### config.mk
export PLATFORM = asap7
export DESIGN_NAME = shiftrows_pipe
export DESIGN_NICKNAME = d
export VERILOG_FILES = /design/src/rtl/aes_pkg.sv /design/src/rtl/shiftrows_route.sv /design/src/rtl/shiftrows_pipe.sv
export SDC_FILE = /design/constraint.sdc
export NUM_CORES = 1
export LEC_CHECK = 0
export ABC_AREA = 1
export BUFFER_PORTS_ARGS = -buffer_cell BUFx4_ASAP7_75t_R
export CAP_MARGIN = 20
export CELL_PAD_IN_SITES_DETAIL_PLACEMENT = 0
export CELL_PAD_IN_SITES_GLOBAL_PLACEMENT = 1
export CORE_UTILIZATION = 35
export CORNER = BC
export CTS_CLUSTER_SIZE = 16
export DETAILED_ROUTE_END_ITERATION = 6
export PLACE_DENSITY_LB_ADDON = 0.15
export SLEW_MARGIN = 15
export SYNTH_ARGS = -nofsm -noshare
export SYNTH_HDL_FRONTEND = slang
export SYNTH_HIERARCHICAL = 1
export SYNTH_MINIMUM_KEEP_SIZE = 0
export SYNTH_SLANG_ARGS = --single-unit
export TNS_END_PERCENT = 20
### constraint.sdc
# times in ps, capacitances in fF
create_clock -name clk -period 150 [get_ports clk]
set_input_delay 30 -clock clk [delete_from_list [all_inputs] [get_ports clk]]
set_output_delay 30 -clock clk [all_outputs]
set_load 3 [all_outputs]
### src/rtl/aes_pkg.sv
// Shared AES/Rijndael helpers: byte layout, row offsets, legal block widths.
package aes_pkg;

    localparam int NB_LEGAL[3] = '{4, 6, 8};

    function automatic bit nb_legal(input int nb);
        return (nb == 4) || (nb == 6) || (nb == 8);
    endfunction

    function automatic int byte_idx(input int r, input int c);
        return 4 * c + r;
    endfunction

    // Rows 2 and 3 shift one further for 256-bit blocks.
    function automatic int shift_off(input int nb, input int r);
        if (nb == 8 && r >= 2)
            return r + 1;
        return r;
    endfunction

endpackage

### src/rtl/shiftrows_route.sv
// Combinational ShiftRows byte permutation for NB columns.
// SHIFTROWS_PIPE_INV_EN adds the inv_i select for InvShiftRows routing.
module shiftrows_route
    import aes_pkg::*;
#(
    parameter int NB = 4,
    localparam int W = 32 * NB
) (
    input  logic [W-1:0] state_i,
`ifdef SHIFTROWS_PIPE_INV_EN
    input  logic         inv_i,
`endif
    output logic [W-1:0] state_o
);

    for (genvar r = 0; r < 4; r++) begin : g_row
        for (genvar c = 0; c < NB; c++) begin : g_col
            localparam int OFF = shift_off(NB, r);
            localparam int DST = byte_idx(r, c);
            localparam int FWD = byte_idx(r, (c + OFF) % NB);
`ifdef SHIFTROWS_PIPE_INV_EN
            localparam int INV = byte_idx(r, (c - OFF + NB) % NB);
            assign state_o[8*DST +: 8] = inv_i ? state_i[8*INV +: 8]
                                               : state_i[8*FWD +: 8];
`else
            assign state_o[8*DST +: 8] = state_i[8*FWD +: 8];
`endif
        end
    end

endmodule

### src/rtl/shiftrows_pipe.sv
// Pipelined ShiftRows with valid/ready slots and a completed-block counter.
// SHIFTROWS_PIPE_INV_EN enables per-block InvShiftRows via in_inv.
module shiftrows_pipe
    import aes_pkg::*;
#(
    parameter int NB          = 4,
    parameter int PIPE_STAGES = 1,
    parameter int CNT_W       = 16,
    localparam int W = 32 * NB
) (
    input  logic             clk,
    input  logic             rst,
    input  logic             in_valid,
    output logic             in_ready,
    input  logic             in_inv,
    input  logic [W-1:0]     state_in,
    output logic             out_valid,
    input  logic             out_ready,
    output logic [W-1:0]     state_out,
    output logic             done,
    output logic [CNT_W-1:0] blk_count
);

    if (!nb_legal(NB)) begin : g_bad_nb
        $error("shiftrows_pipe: NB must be 4, 6 or 8");
    end
    if (PIPE_STAGES < 1 || PIPE_STAGES > 4) begin : g_bad_ps
        $error("shiftrows_pipe: PIPE_STAGES must be 1..4");
    end

    logic [W-1:0]           routed;
    logic [PIPE_STAGES-1:0] v_q, v_d, adv, src_v;
    logic [PIPE_STAGES:0]   ld;
    logic [W-1:0]           d_q   [PIPE_STAGES];
    logic [W-1:0]           d_d   [PIPE_STAGES];
    logic [W-1:0]           src_d [PIPE_STAGES];
    logic                   done_q, done_d;
    logic [CNT_W-1:0]       cnt_q, cnt_d;

`ifdef SHIFTROWS_PIPE_INV_EN
    shiftrows_route #(.NB(NB)) u_route (
        .state_i (state_in),
        .inv_i   (in_inv),
        .state_o (routed)
    );
`else
    logic unused_inv;
    assign unused_inv = in_inv;

    shiftrows_route #(.NB(NB)) u_route (
        .state_i (state_in),
        .state_o (routed)
    );
`endif

    for (genvar k = 0; k < PIPE_STAGES; k++) begin : g_src
        if (k == 0) begin : g_head
            assign src_v[k] = in_valid;
            assign src_d[k] = routed;
        end else begin : g_body
            assign src_v[k] = v_q[k-1];
            assign src_d[k] = d_q[k-1];
        end
    end

    // ld[k]: slot k can take a new entry this cycle; ld[PIPE_STAGES] is the sink.
    always_comb begin
        ld  = '0;
        adv = '0;
        ld[PIPE_STAGES] = out_ready;
        for (int k = PIPE_STAGES - 1; k >= 0; k--) begin
            adv[k] = v_q[k] & ld[k+1];
            ld[k]  = ~v_q[k] | adv[k];
        end
    end

    always_comb begin
        v_d = v_q;
        d_d = d_q;
        for (int k = 0; k < PIPE_STAGES; k++) begin
            if (ld[k]) begin
                v_d[k] = src_v[k];
                if (src_v[k])
                    d_d[k] = src_d[k];
            end
        end
    end

    assign done_d = v_q[PIPE_STAGES-1] & out_ready;
    assign cnt_d  = cnt_q + CNT_W'(done_d);

    always_ff @(posedge clk) begin
        if (!rst) begin
            v_q    <= '0;
            done_q <= 1'b0;
            cnt_q  <= '0;
            for (int k = 0; k < PIPE_STAGES; k++)
                d_q[k] <= '0;
        end else begin
            v_q    <= v_d;
            d_q    <= d_d;
            done_q <= done_d;
            cnt_q  <= cnt_d;
        end
    end

    assign in_ready  = rst & ld[0];
    assign out_valid = v_q[PIPE_STAGES-1];
    assign state_out = d_q[PIPE_STAGES-1];
    assign done      = done_q;
    assign blk_count = cnt_q;

endmodule

* Word level (Yosys, flattened, before mapping)
Cells that the tools add are included.
** Operators by class
- Multipliers :: 0
- Reductions and logical operators :: 1
- Equal/unequal tests :: 0
- $lt $le $gt $ge :: 0
- Multiplexer cells :: 0
- Bitwise operators :: 4
- Shifts and indexed selects :: 0
- Add/subtract/negate cells :: 1
- Div/mod/pow operators :: 0
** Operators with widths (count)
- adder 16 x 1 -> 16 bit :: 1
- AND 1 bit :: 2
- AND reduction 2 bit :: 1
- NOT 1 bit :: 1
- OR 1 bit :: 1
** Word-level totals
- Logic and storage cells :: 10
- Bits in writable memories :: 0
- Input bits :: 133
- Flip-flop bits (word level) :: 146
- Memories :: 0
- Memory bits (read-only) :: 0
- Bits in latches :: 0

* Longest topological paths before layout
Gate-level depths: netlist (run 1).
- Word-level depth :: 3
- Mapped depth :: 7
- Depth with buffers taken out :: 7

* Cells and area by module
Netlist (run 1), hierarchy kept.
** Modules (own cells, without submodules)
- shiftrows_pipe :: cells an instance 679, area each 89.813 µm², seq. area each 42.574 µm², times used 1
- shiftrows_route :: cells an instance 128, area each 9.331 µm², seq. area each 0.000 µm², times used 1

* Worst setup path after synthesis (run 1)
Ideal clock, no wire load.
- Path kind :: register to register
- Start :: register cnt_q[0] (netlist: blk_count[0])
- End :: register cnt_q[15] (netlist: blk_count[15])
- Arrival time :: 149.8 ps
- Path slack :: -15.2 ps
- Path buffers :: 0
- Clock period less this slack :: 165.2 ps
- Library setup time :: 15.4 ps
- Stages on the path, launching flop included :: 7
- Path through :: DFFHQNx1 INVx3 NAND3x1 NOR2x1 NAND3x1 OAI21x1 NOR2x2
** On the way
- Longest elaborated chain between the ends :: 1
** RTL lines
- from (decl) :: RTL line shiftrows_pipe.sv:38 : logic [CNT_W-1:0] cnt_q, cnt_d;
- from (signal assigned) :: RTL line shiftrows_pipe.sv:103 : cnt_q <= cnt_d;
- adder 16 x 1 -> 16 bit :: RTL line shiftrows_pipe.sv:90 : assign cnt_d = cnt_q + CNT_W'(done_d);
Every way passes these cells.
A chain may end at the register's enable or synchronous reset.

* Final worst setup path (run 1)
- Start :: register v_q (netlist: out_valid)
- End :: output port in_ready
** On the way
- Longest elaborated chain between the ends :: 3
** RTL lines
- from (decl) :: RTL line shiftrows_pipe.sv:32 : logic [PIPE_STAGES-1:0] v_q, v_d, adv, src_v;
- from (signal assigned) :: RTL line shiftrows_pipe.sv:100 : v_q <= v_d;
- AND 1 bit / NOT 1 bit (equally long branches) :: RTL line shiftrows_pipe.sv:72, shiftrows_pipe.sv:73
- OR 1 bit * :: RTL line shiftrows_pipe.sv:73 : ld[k] = ~v_q[k] | adv[k];
- AND 1 bit * :: RTL line shiftrows_pipe.sv:107 : assign in_ready = rst & ld[0];
- to (decl) :: RTL line shiftrows_pipe.sv:14 : output logic in_ready,
Mark *: on every way between the ends. The rest lies on a longest branch, timed or not.

==> results of run 1 <==
[Yosys cell counts, drive strengths merged]
cell	number	area share, %
BUF	173	15
INV	152	6.8
DFFHQN	146	43
NAND2	145	13
OA211	128	15
NOR2	24	2.2
AOI21	8	0.94
AND3	6	0.53
NAND3	6	0.97
OAI21	5	0.59
AO21	4	0.35
AND2	3	0.26
NOR3	3	0.62
OA21	2	0.21
AO31	1	0.24
XOR2	1	0.16
[per-stage QoR]
step | cell area [sq um] | hold slack (ps)
6_report | 153.8 | 3.390
5_1_grt | 153.8 | 0.07591
4_1_cts | 146.9 | 0.1033
3_5_place_dp | 122.1 | 46.65
3_3_place_gp | 122.1 | 46.09
2_1_floorplan | 99.16 | 37.13
[what timing repair did]
action	in CTS	in global routing
gates resized for setup	191	49
hold endpoints to repair	129	38
setup endpoints to repair	275	288
setup buffers	55	9
cloned	0	13
pin swaps	8	7
hold buffers	130	38
[worst paths after layout]
path,from,to,slack (ps)
max,out_valid,in_ready,-44
min,state_in[0],state_out[0],3
max reg2reg,out_valid,state_out[44],-24
min reg2reg,blk_count[15],blk_count[15],54
[power groups by stage]
stage / sequential (mW) / combinational [mW] / clock [mW]
4_1_cts: 1.66 / 0.940 / 1.79
6_report: 1.66 / 1.00 / 1.77
3_5_place_dp: 1.71 / 0.787 / 0
2_1_floorplan: 1.70 / 0.530 / 0
3_3_place_gp: 1.71 / 0.787 / 0
5_1_grt: 1.67 / 1.05 / 1.84
[sequential cells by signal (all words and copies together), names as in the netlist]
signal / cells
out_valid: 1
done: 1
blk_count: 16
state_out: 128
[per-layer routing]
layer,up-vias,global-route usage (%)
M1,3241,-
M2,3999,18.18
M3,475,13.76
M4,156,4.109
M5,0,3.317
M6,0,0
M7,-,0
[area by class of cell]
class	count	area [sq um]
clock buffer	24	5.497
clock inverter	8	1.268
fill	1447	127.3
inverter	152	6.940
multi-input combinational	336	36.14
sequential	146	42.59
tap	124	3.616
timing repair buffer	576	57.74
[cells by family after synthesis]
logic type      synth area share [%]
xor+xnor                      0.1618
simple gates                   17.59
buf+inv                        21.93
flops                          42.94
compound gates                 17.38
[worst max-delay path, cell delays in order (launching register included)]
cell	delay, ps
DFFHQNx1	44
INVx4	8
NAND2x2	8
BUFx3	14
AND2x4	14
BUFx6f	12
==> flow_summary.yaml, run 1 <==
power:
  p_int_mw: 3.277
  pwr-share-seq_pct: 37.5
  ir_worst_vdd_uv: 8859
  p_switching_mw: 1.162
  power_mw: 4.439
  p_per_area_nw_per_um2: 28860
  swShare_pct: 26.17
  clkPwrFrac_pct: 39.9
  combPwrFrac_pct: 22.6
  leakage_nw: 106.7
cells_and_area:
  fin_nets: 1362
  post-route-util_pct: 54.70
  area_growth_pct: 55.12
  layout_common_cells: "171 x BUFx2, 145 x DFFHQNx1, 139 x INVx1, 139 x BUFx4f, 132 x BUFx4"
  finalNonFillerCells: 1366
  diodes: 0
  final_common_cell: "BUFx2"
  layout-drive-gt1-share_pct: 62.96
sta:
  fin_crit_sh_pct: 129.4
  hold_viol: 0
  max_freq_mhz: 5154
  period_minus_slack_ps: 194.0
  worst_pin_slew_ps: 87.94
  finalWorstSetupSlack_ps: -44.03
  clock_skew_ps: 4.359
  fin_tns_setup_ps: -3813
  slew_headroom_pct: 72.52
  slew_violations: 0
  rsz0062_at_grt: "true"
  setup_viol_count_final: 287
synthesis:
  yosys_warnings: 33
  synthCells: 807
  netlist_area_sq_um: 99.14
  yosysUniqueCellTypes: 26
  synth_seq_area_share_pct: 42.94
  synth_fp_nets: 940
  avgSynthCellArea_sq_um: 0.1229
  ys_ff_latch: 146
die:
  die_area_sq_um: 354.6
  num_io_pins: 280
  fp-row-count: 62
  die_y_um: 18.83
  coreArea_sq_um: 281.1
  fp.dieW_um: 18.83
  start_util_pct: 35.27
worst_setup_path:
  path_class: "register to primary output"
  cp_data_required_time_ps: 120
  worstPathArrival_ps: 164
  reg2reg_depth: 8
  end_kind: "primary output"
  startpoint_type: "register"
  cp_max_fo: 2
detailed_routing:
  top_layer: "M5"
  wl_m4_um: 252
  dr_total_vias: 7871
  wl_m2_mm: 1.006
  vias_per_cell: 5.762
  drt_iter0_markers: 124
  wl_m3_mm: 1.046
  drc_errors: 0
  ant_nets: 0
  wirelength_mm: 2.429
  drt_first_pass_iters: 4
  wire_per_inst_um: 1.778
grt:
  track_usage_pct: 7.948
  grt_pass1_vias: 7402
  grt-ovfl-total: 0
  grt_pass1_wl_mm: 3.678
  grt_max_degree: 48
min_path:
  hold_depth: 3
  hold_path.class: "input port to register"
clocking:
  cts_buffer_depth: 2
  htree_levels: 4
  insertion_delay_ps: 62
  cts_made_buffers: 17
  clk_pin_slew_ps: 15
  cts_tree: "done"
  root_buffer: "BUFx4"
  cts.sink_count: 146
place:
  dpl_worst_slack_ps: -19.43
  hpwl_mm: 1.652
  place_congestion: 0.5406
  portBuffers: 278
  dp.cells: 1091
outcome:
  violations: "setup timing"
  outcome: "finished with violations"
run:
  cap_violations: 0
(Power assumes the default switching activity.)
==> run 2: changes to the inputs <==
CORE_MARGIN = 0.75   (was not set)
==> run 2 against run 1 <==
The flow still finishes with violations (setup timing). Core utilization decreased by 0.17 points. Routed wire length shrank 3.2%. Cell count shrank 1.1%. Highest routed layer unchanged.
==> flow_summary.yaml, run 2 (synthesis gave the netlist of run 1 again) <==
place:
  dp.cells: 1090
  hpwl_mm: 1.567
  portBuffers: 278
  place_congestion: 0.5396
grt:
  grt_max_degree: 46
  grt_pass1_wl_mm: 3.564
  grt-ovfl-total: 0
  grt_pass1_vias: 7612
  track_usage_pct: 8.150
worst_setup_path:
  slowest_delay_ps: 44
  startpoint_type: "register"
  cpMaxStageDelayCell: "DFFHQNx1"
  cp_num_buf_inv: 4
  cp_data_required_time_ps: 120
  cp_max_fo: 3
  crit_family: "buffers and inverters"
  worstPathArrival_ps: 163
  path_class: "register to primary output"
  end_kind: "primary output"
  crit_chain: "INVx4 -> BUFx4f -> BUFx3 -> BUFx4"
power:
  leakage_nw: 106.6
  ir_worst_vdd_uv: 9591
  combPwrFrac_pct: 24.1
  p_int_mw: 3.079
  swShare_pct: 27.34
  clkPwrFrac_pct: 36.6
  p_switching_mw: 1.158
  pwr-share-seq_pct: 39.3
  power_mw: 4.238
  p_per_area_nw_per_um2: 27640
die:
  num_io_pins: 280
  die_y_um: 18.33
  coreArea_sq_um: 281.1
  start_util_pct: 35.27
  fp-row-count: 62
  fp.dieW_um: 18.33
  die_area_sq_um: 336.0
clocking:
  cts_made_buffers: 17
  clk_pin_slew_ps: 14
  insertion_delay_ps: 63
  htree_levels: 4
  root_buffer: "BUFx4"
  cts_buffer_depth: 2
  cts.sink_count: 146
  cts_tree: "done"
detailed_routing:
  vias_per_cell: 5.707
  wl_m3_mm: 1.068
  drc_errors: 0
  dr_total_vias: 7710
  wirelength_mm: 2.351
  wl_m4_um: 222
  ant_nets: 0
  wire_per_inst_um: 1.740
  wl_m2_um: 950
  drt_first_pass_iters: 4
  drt_iter0_markers: 148
sta:
  setup_viol_count_final: 287
  clock_skew_ps: 4.256
  fin_crit_sh_pct: 129.0
  rsz0062_at_grt: "true"
  max_freq_mhz: 5168
  period_minus_slack_ps: 193.5
  finalWorstSetupSlack_ps: -43.48
  slew_violations: 0
  worst_pin_slew_ps: 58.45
  slew_headroom_pct: 81.73
  hold_viol: 0
cells_and_area:
  diodes: 0
  n_fill_cell: 1455
  layout_common_cells: "149 x BUFx2, 144 x DFFHQNx1, 141 x BUFx4f"
  finalNonFillerCells: 1351
  area_growth_pct: 54.63
  final_common_cell: "BUFx2"
  largest_reg_flops: 128
  post-route-util_pct: 54.53
  layout-drive-gt1-share_pct: 63.08
  fin_nets: 1347
outcome:
  outcome: "finished with violations"
  violations: "setup timing"
min_path:
  hold_path.class: "input port to register"
run:
  cap_violations: 0
[run 2: changes by cell type in the layout (fill, tap and decap cells not counted), moves of 5 or more]
cell / change
BUFx2: -22
BUFx6f: -9
BUFx12f: +8
NAND2x1: -8
NAND2x2: +8
BUFx3: +5
[run 2: repair_timing]
action,4_1_cts,5_1_grt
hold endpoints to repair,128,19
setup buffers,57,9
pin swaps,3,4
gates cloned,0,18
resized for setup,174,83
setup endpoints to repair,278,289
hold buffers,128,19
[run 2: power groups by stage]
stage	combinational (mW)	sequential (mW)	clock, mW
floorplan	0.530	1.70	0
global placement	0.783	1.71	0
detailed placement	0.782	1.71	0
CTS	0.927	1.66	1.58
global route	1.06	1.67	1.62
finish	1.02	1.66	1.55
[run 2: per-stage QoR]
step           hold WS [ps]  TNS, ps  setup slack, ps  instance area [sq um]
2_1_floorplan         37.13    -1176           -9.794                  99.16
3_3_place_gp          46.78    -1807           -16.52                  121.9
3_5_place_dp          48.06    -1833           -17.74                  121.9
4_1_cts              0.9164    -3726           -45.65                  145.0
5_1_grt             0.05887    -5959           -48.63                  153.3
6_report              3.280    -4283           -43.48                  153.3
[run 2: cell type report]
class,count,area (sq um),area share [%]
Timing Repair Buffer,561,57.69,37.63
Clock buffer,21,4.389,2.863
Clock inverter,11,1.706,1.113
Sequential cell,146,42.60,27.79
Tap cell,124,3.616,2.359
Multi-Input combinational cell,336,36.36,23.72
Inverter,152,6.940,4.527
[run 2: path summary, 6_finish.rpt]
kind,slack (ps),depth (start not counted),startpoint,end
worst min-delay path,3,3,state_in[78],state_out[46]
worst max-delay path,-43,4,out_valid,out_valid
worst max register to register,-30,9,out_valid,state_out[12]
worst min register to register,56,3,blk_count[15],blk_count[15]
[run 2: layer usage]
layer | share of wire [%] | vias up | GRT usage [%]
M1 | - | 3211 | -
M7 | 0 | - | 0
M6 | 0 | 0 | 0
M4 | 9.4 | 160 | 4.003
M2 | 40 | 3900 | 17.90
M5 | 4.7 | 0 | 2.904
M3 | 45 | 439 | 15.32
[run 2: tightest hold or removal path: stages]
cell and delay, ps:
BUFx2 10, BUFx4 17, OA211x2 21
==> run 3: changes to the inputs <==
ABC_AREA = not set   (was 1)
CORE_UTILIZATION = 34   (was 35)
GPL_ROUTABILITY_DRIVEN = 0   (was not set)
==> run 3 against run 2 <==
The flow still finishes with violations (setup timing). Power decreased by 0.30%. Synthesized cell count fell by 0.87%. Count of clock-buffer cells in the layout is 1 higher. Worst hold slack worse by 0.43 ps. Sequential share of layout area increased by 0.82 points. Global-route usage is essentially flat. Core utilization shrank 0.54 points. Cell area shrank 2.9%. Via count grew 1.6%.
==> flow_summary.yaml, run 3 <==
sta:
  slew_violations: 0
  fin_crit_sh_pct: 126.8
  worst_pin_slew_ps: 46.06
  setup_viol_count_final: 289
  max_freq_mhz: 5259
  clock_skew_ps: 4.458
  period_minus_slack_ps: 190.2
  slew_headroom_pct: 85.61
  fin_tns_setup_ps: -4971
  finalWorstSetupSlack_ps: -40.16
  rsz0062_at_grt: "true"
  hold_viol: 0
clocking:
  cts.sink_count: 146
  cts_buffer_depth: 2
  cts_made_buffers: 17
  htree_levels: 4
  root_buffer: "BUFx4"
  clk_pin_slew_ps: 15
  insertion_delay_ps: 63
  cts_tree: "done"
min_path:
  hold_path.class: "input port to register"
synthesis:
  netlist_top_cells_count: "173 x BUFx2, 146 x DFFHQNx1, 146 x INVx1"
  yosys.area.top_type: "DFFHQNx1"
  synth_seq_area_share_pct: 44.49
  ys.flop_type: "DFFHQNx1"
  synth.area.top_cells: "DFFHQNx1 44%, OA211x2 16%, BUFx2 13%"
  yosysMostFrequentCell: "BUFx2"
  netlist_area_sq_um: 95.70
  yosysUniqueCellTypes: 27
  async_flop_share_pct: 0
  avgSynthCellArea_sq_um: 0.1196
  synth.top_cell.area_share_pct: 44.49
  synth_fp_nets: 933
  yosys_warnings: 33
  synthCells: 800
  ys_ff_latch: 146
cells_and_area:
  layout-drive-gt1-share_pct: 61.86
  n_fill_cell: 1479
  layout_common_cells: "145 x DFFHQNx1, 143 x BUFx2, 136 x INVx1"
  largest_reg_flops: 128
  multi_input_area_sq_um: 33.99
  final_common_cell: "DFFHQNx1"
  design_area_sq_um: 148.9
  diodes: 0
  fin_nets: 1328
  final-seq-area_sq_um: 42.59
  area_growth_pct: 55.55
power:
  p_per_area_nw_per_um2: 28380
  ir_worst_vdd_uv: 8686
  leakage_nw: 103.5
worst_setup_path:
  worstPathArrival_ps: 160
  cp_data_required_time_ps: 120
  startpoint_type: "register"
  path_class: "register to primary output"
  cp_max_fo: 4
  end_kind: "primary output"
detailed_routing:
  drt_first_pass_iters: 4
  vias_per_cell: 5.901
  wire_per_inst_um: 1.799
  wirelength_mm: 2.389
  drc_errors: 0
  drt_iter0_markers: 112
  ant_nets: 0
  dr_total_vias: 7837
place:
  postPlaceCellArea_sq_um: 119.6
  hpwl_mm: 1.600
  portBuffers: 278
die:
  fp-row-count: 61
  start_util_pct: 34.71
  die_area_sq_um: 334.0
  coreArea_sq_um: 275.7
  die_y_um: 18.28
  fp.dieW_um: 18.28
  num_io_pins: 280
grt:
  track_usage_pct: 8.151
  grt_pass1_wl_mm: 3.567
  grt-ovfl-total: 0
  grt_pass1_vias: 7473
  grt_max_degree: 28
run:
  cap_violations: 0
outcome:
  outcome: "finished with violations"
  violations: "setup timing"
## run 3: changes by cell type after synthesis, moves of 6 or more
cell,delta
AOI21x1,-8
BUFx12f,-11
BUFx2,+20
NAND2x1,-13
NAND3x1,-6
NOR2x1,-14
OR3x1,+9
OR4x1,+9
## run 3: area by class of cell
class / instances / share of cell area (%)
timing repair buffer: 551 / 37.67
sequential: 146 / 28.61
multi-input combinational: 331 / 22.83
inverter: 148 / 4.515
clock buffer: 22 / 3.213
tap: 122 / 2.390
clock inverter: 8 / 0.7738
## run 3: stage by stage
| step | instances | hold WS (ps) | total power, mW | setup WS [ps] | util, % |
|---|---|---|---|---|---|
| floorplan | 800 | 35.59 | 2.194 | -26.16 | - |
| CTS | 1279 | 0.2226 | 4.188 | -42.07 | 51.75 |
| global placement | 1070 | 53.79 | 2.478 | -18.83 | 43.38 |
| detailed placement | 1070 | 53.78 | 2.477 | -18.79 | 43.38 |
| global route | 1328 | -0.1949 | 4.342 | -44.89 | 53.99 |
| finish | 1328 | 2.847 | 4.225 | -40.16 | 53.99 |
## run 3: cell families after synthesis
| kind of cell | synth area share, % |
|---|---|
| AND/OR/NAND/NOR | 17.37 |
| XOR/XNOR | 0.1676 |
| AO/OA/AOI/OAI | 17.61 |
| flip-flops | 44.49 |
| buffers and inverters | 20.37 |
## run 3: power by group
group	internal [mW]	switching, mW
Combinational	0.596	0.391
Clock	0.939	0.639
Sequential	1.59	0.0704
Total	3.12	1.10
## run 3: final timing paths
check | to | start | cells past startpoint | slack (ps)
setup / recovery | in_ready | out_valid | 3 | -40
hold / removal | state_out[123] | state_in[91] | 3 | 3
setup reg to reg | state_out[126] | out_valid | 7 | -36
hold reg to reg | state_out[120] | state_out[120] | 2 | 57
## run 3: what timing repair did
item,4_1_cts,5_1_grt
setup buffers,48,28
endpoints found under the hold margin,132,11
cloned,0,11
hold buffers,131,11
pin swaps,16,8
endpoints found under the setup margin,276,279
gates resized for setup,184,36
## run 3: worst max-delay path: stages (launching register included)
cell and delay [ps]:
DFFHQNx2 48, BUFx3 18, OA21x2 18, BUFx6f 13
## run 3: layer usage
layer	global-route usage (%)	vias up	wire, um
M7	0	-	0
M6	0	0	0
M5	3.579	0	143
M4	3.297	174	191
M3	15.63	459	1087
M2	17.66	3989	966
M1	-	3215	-
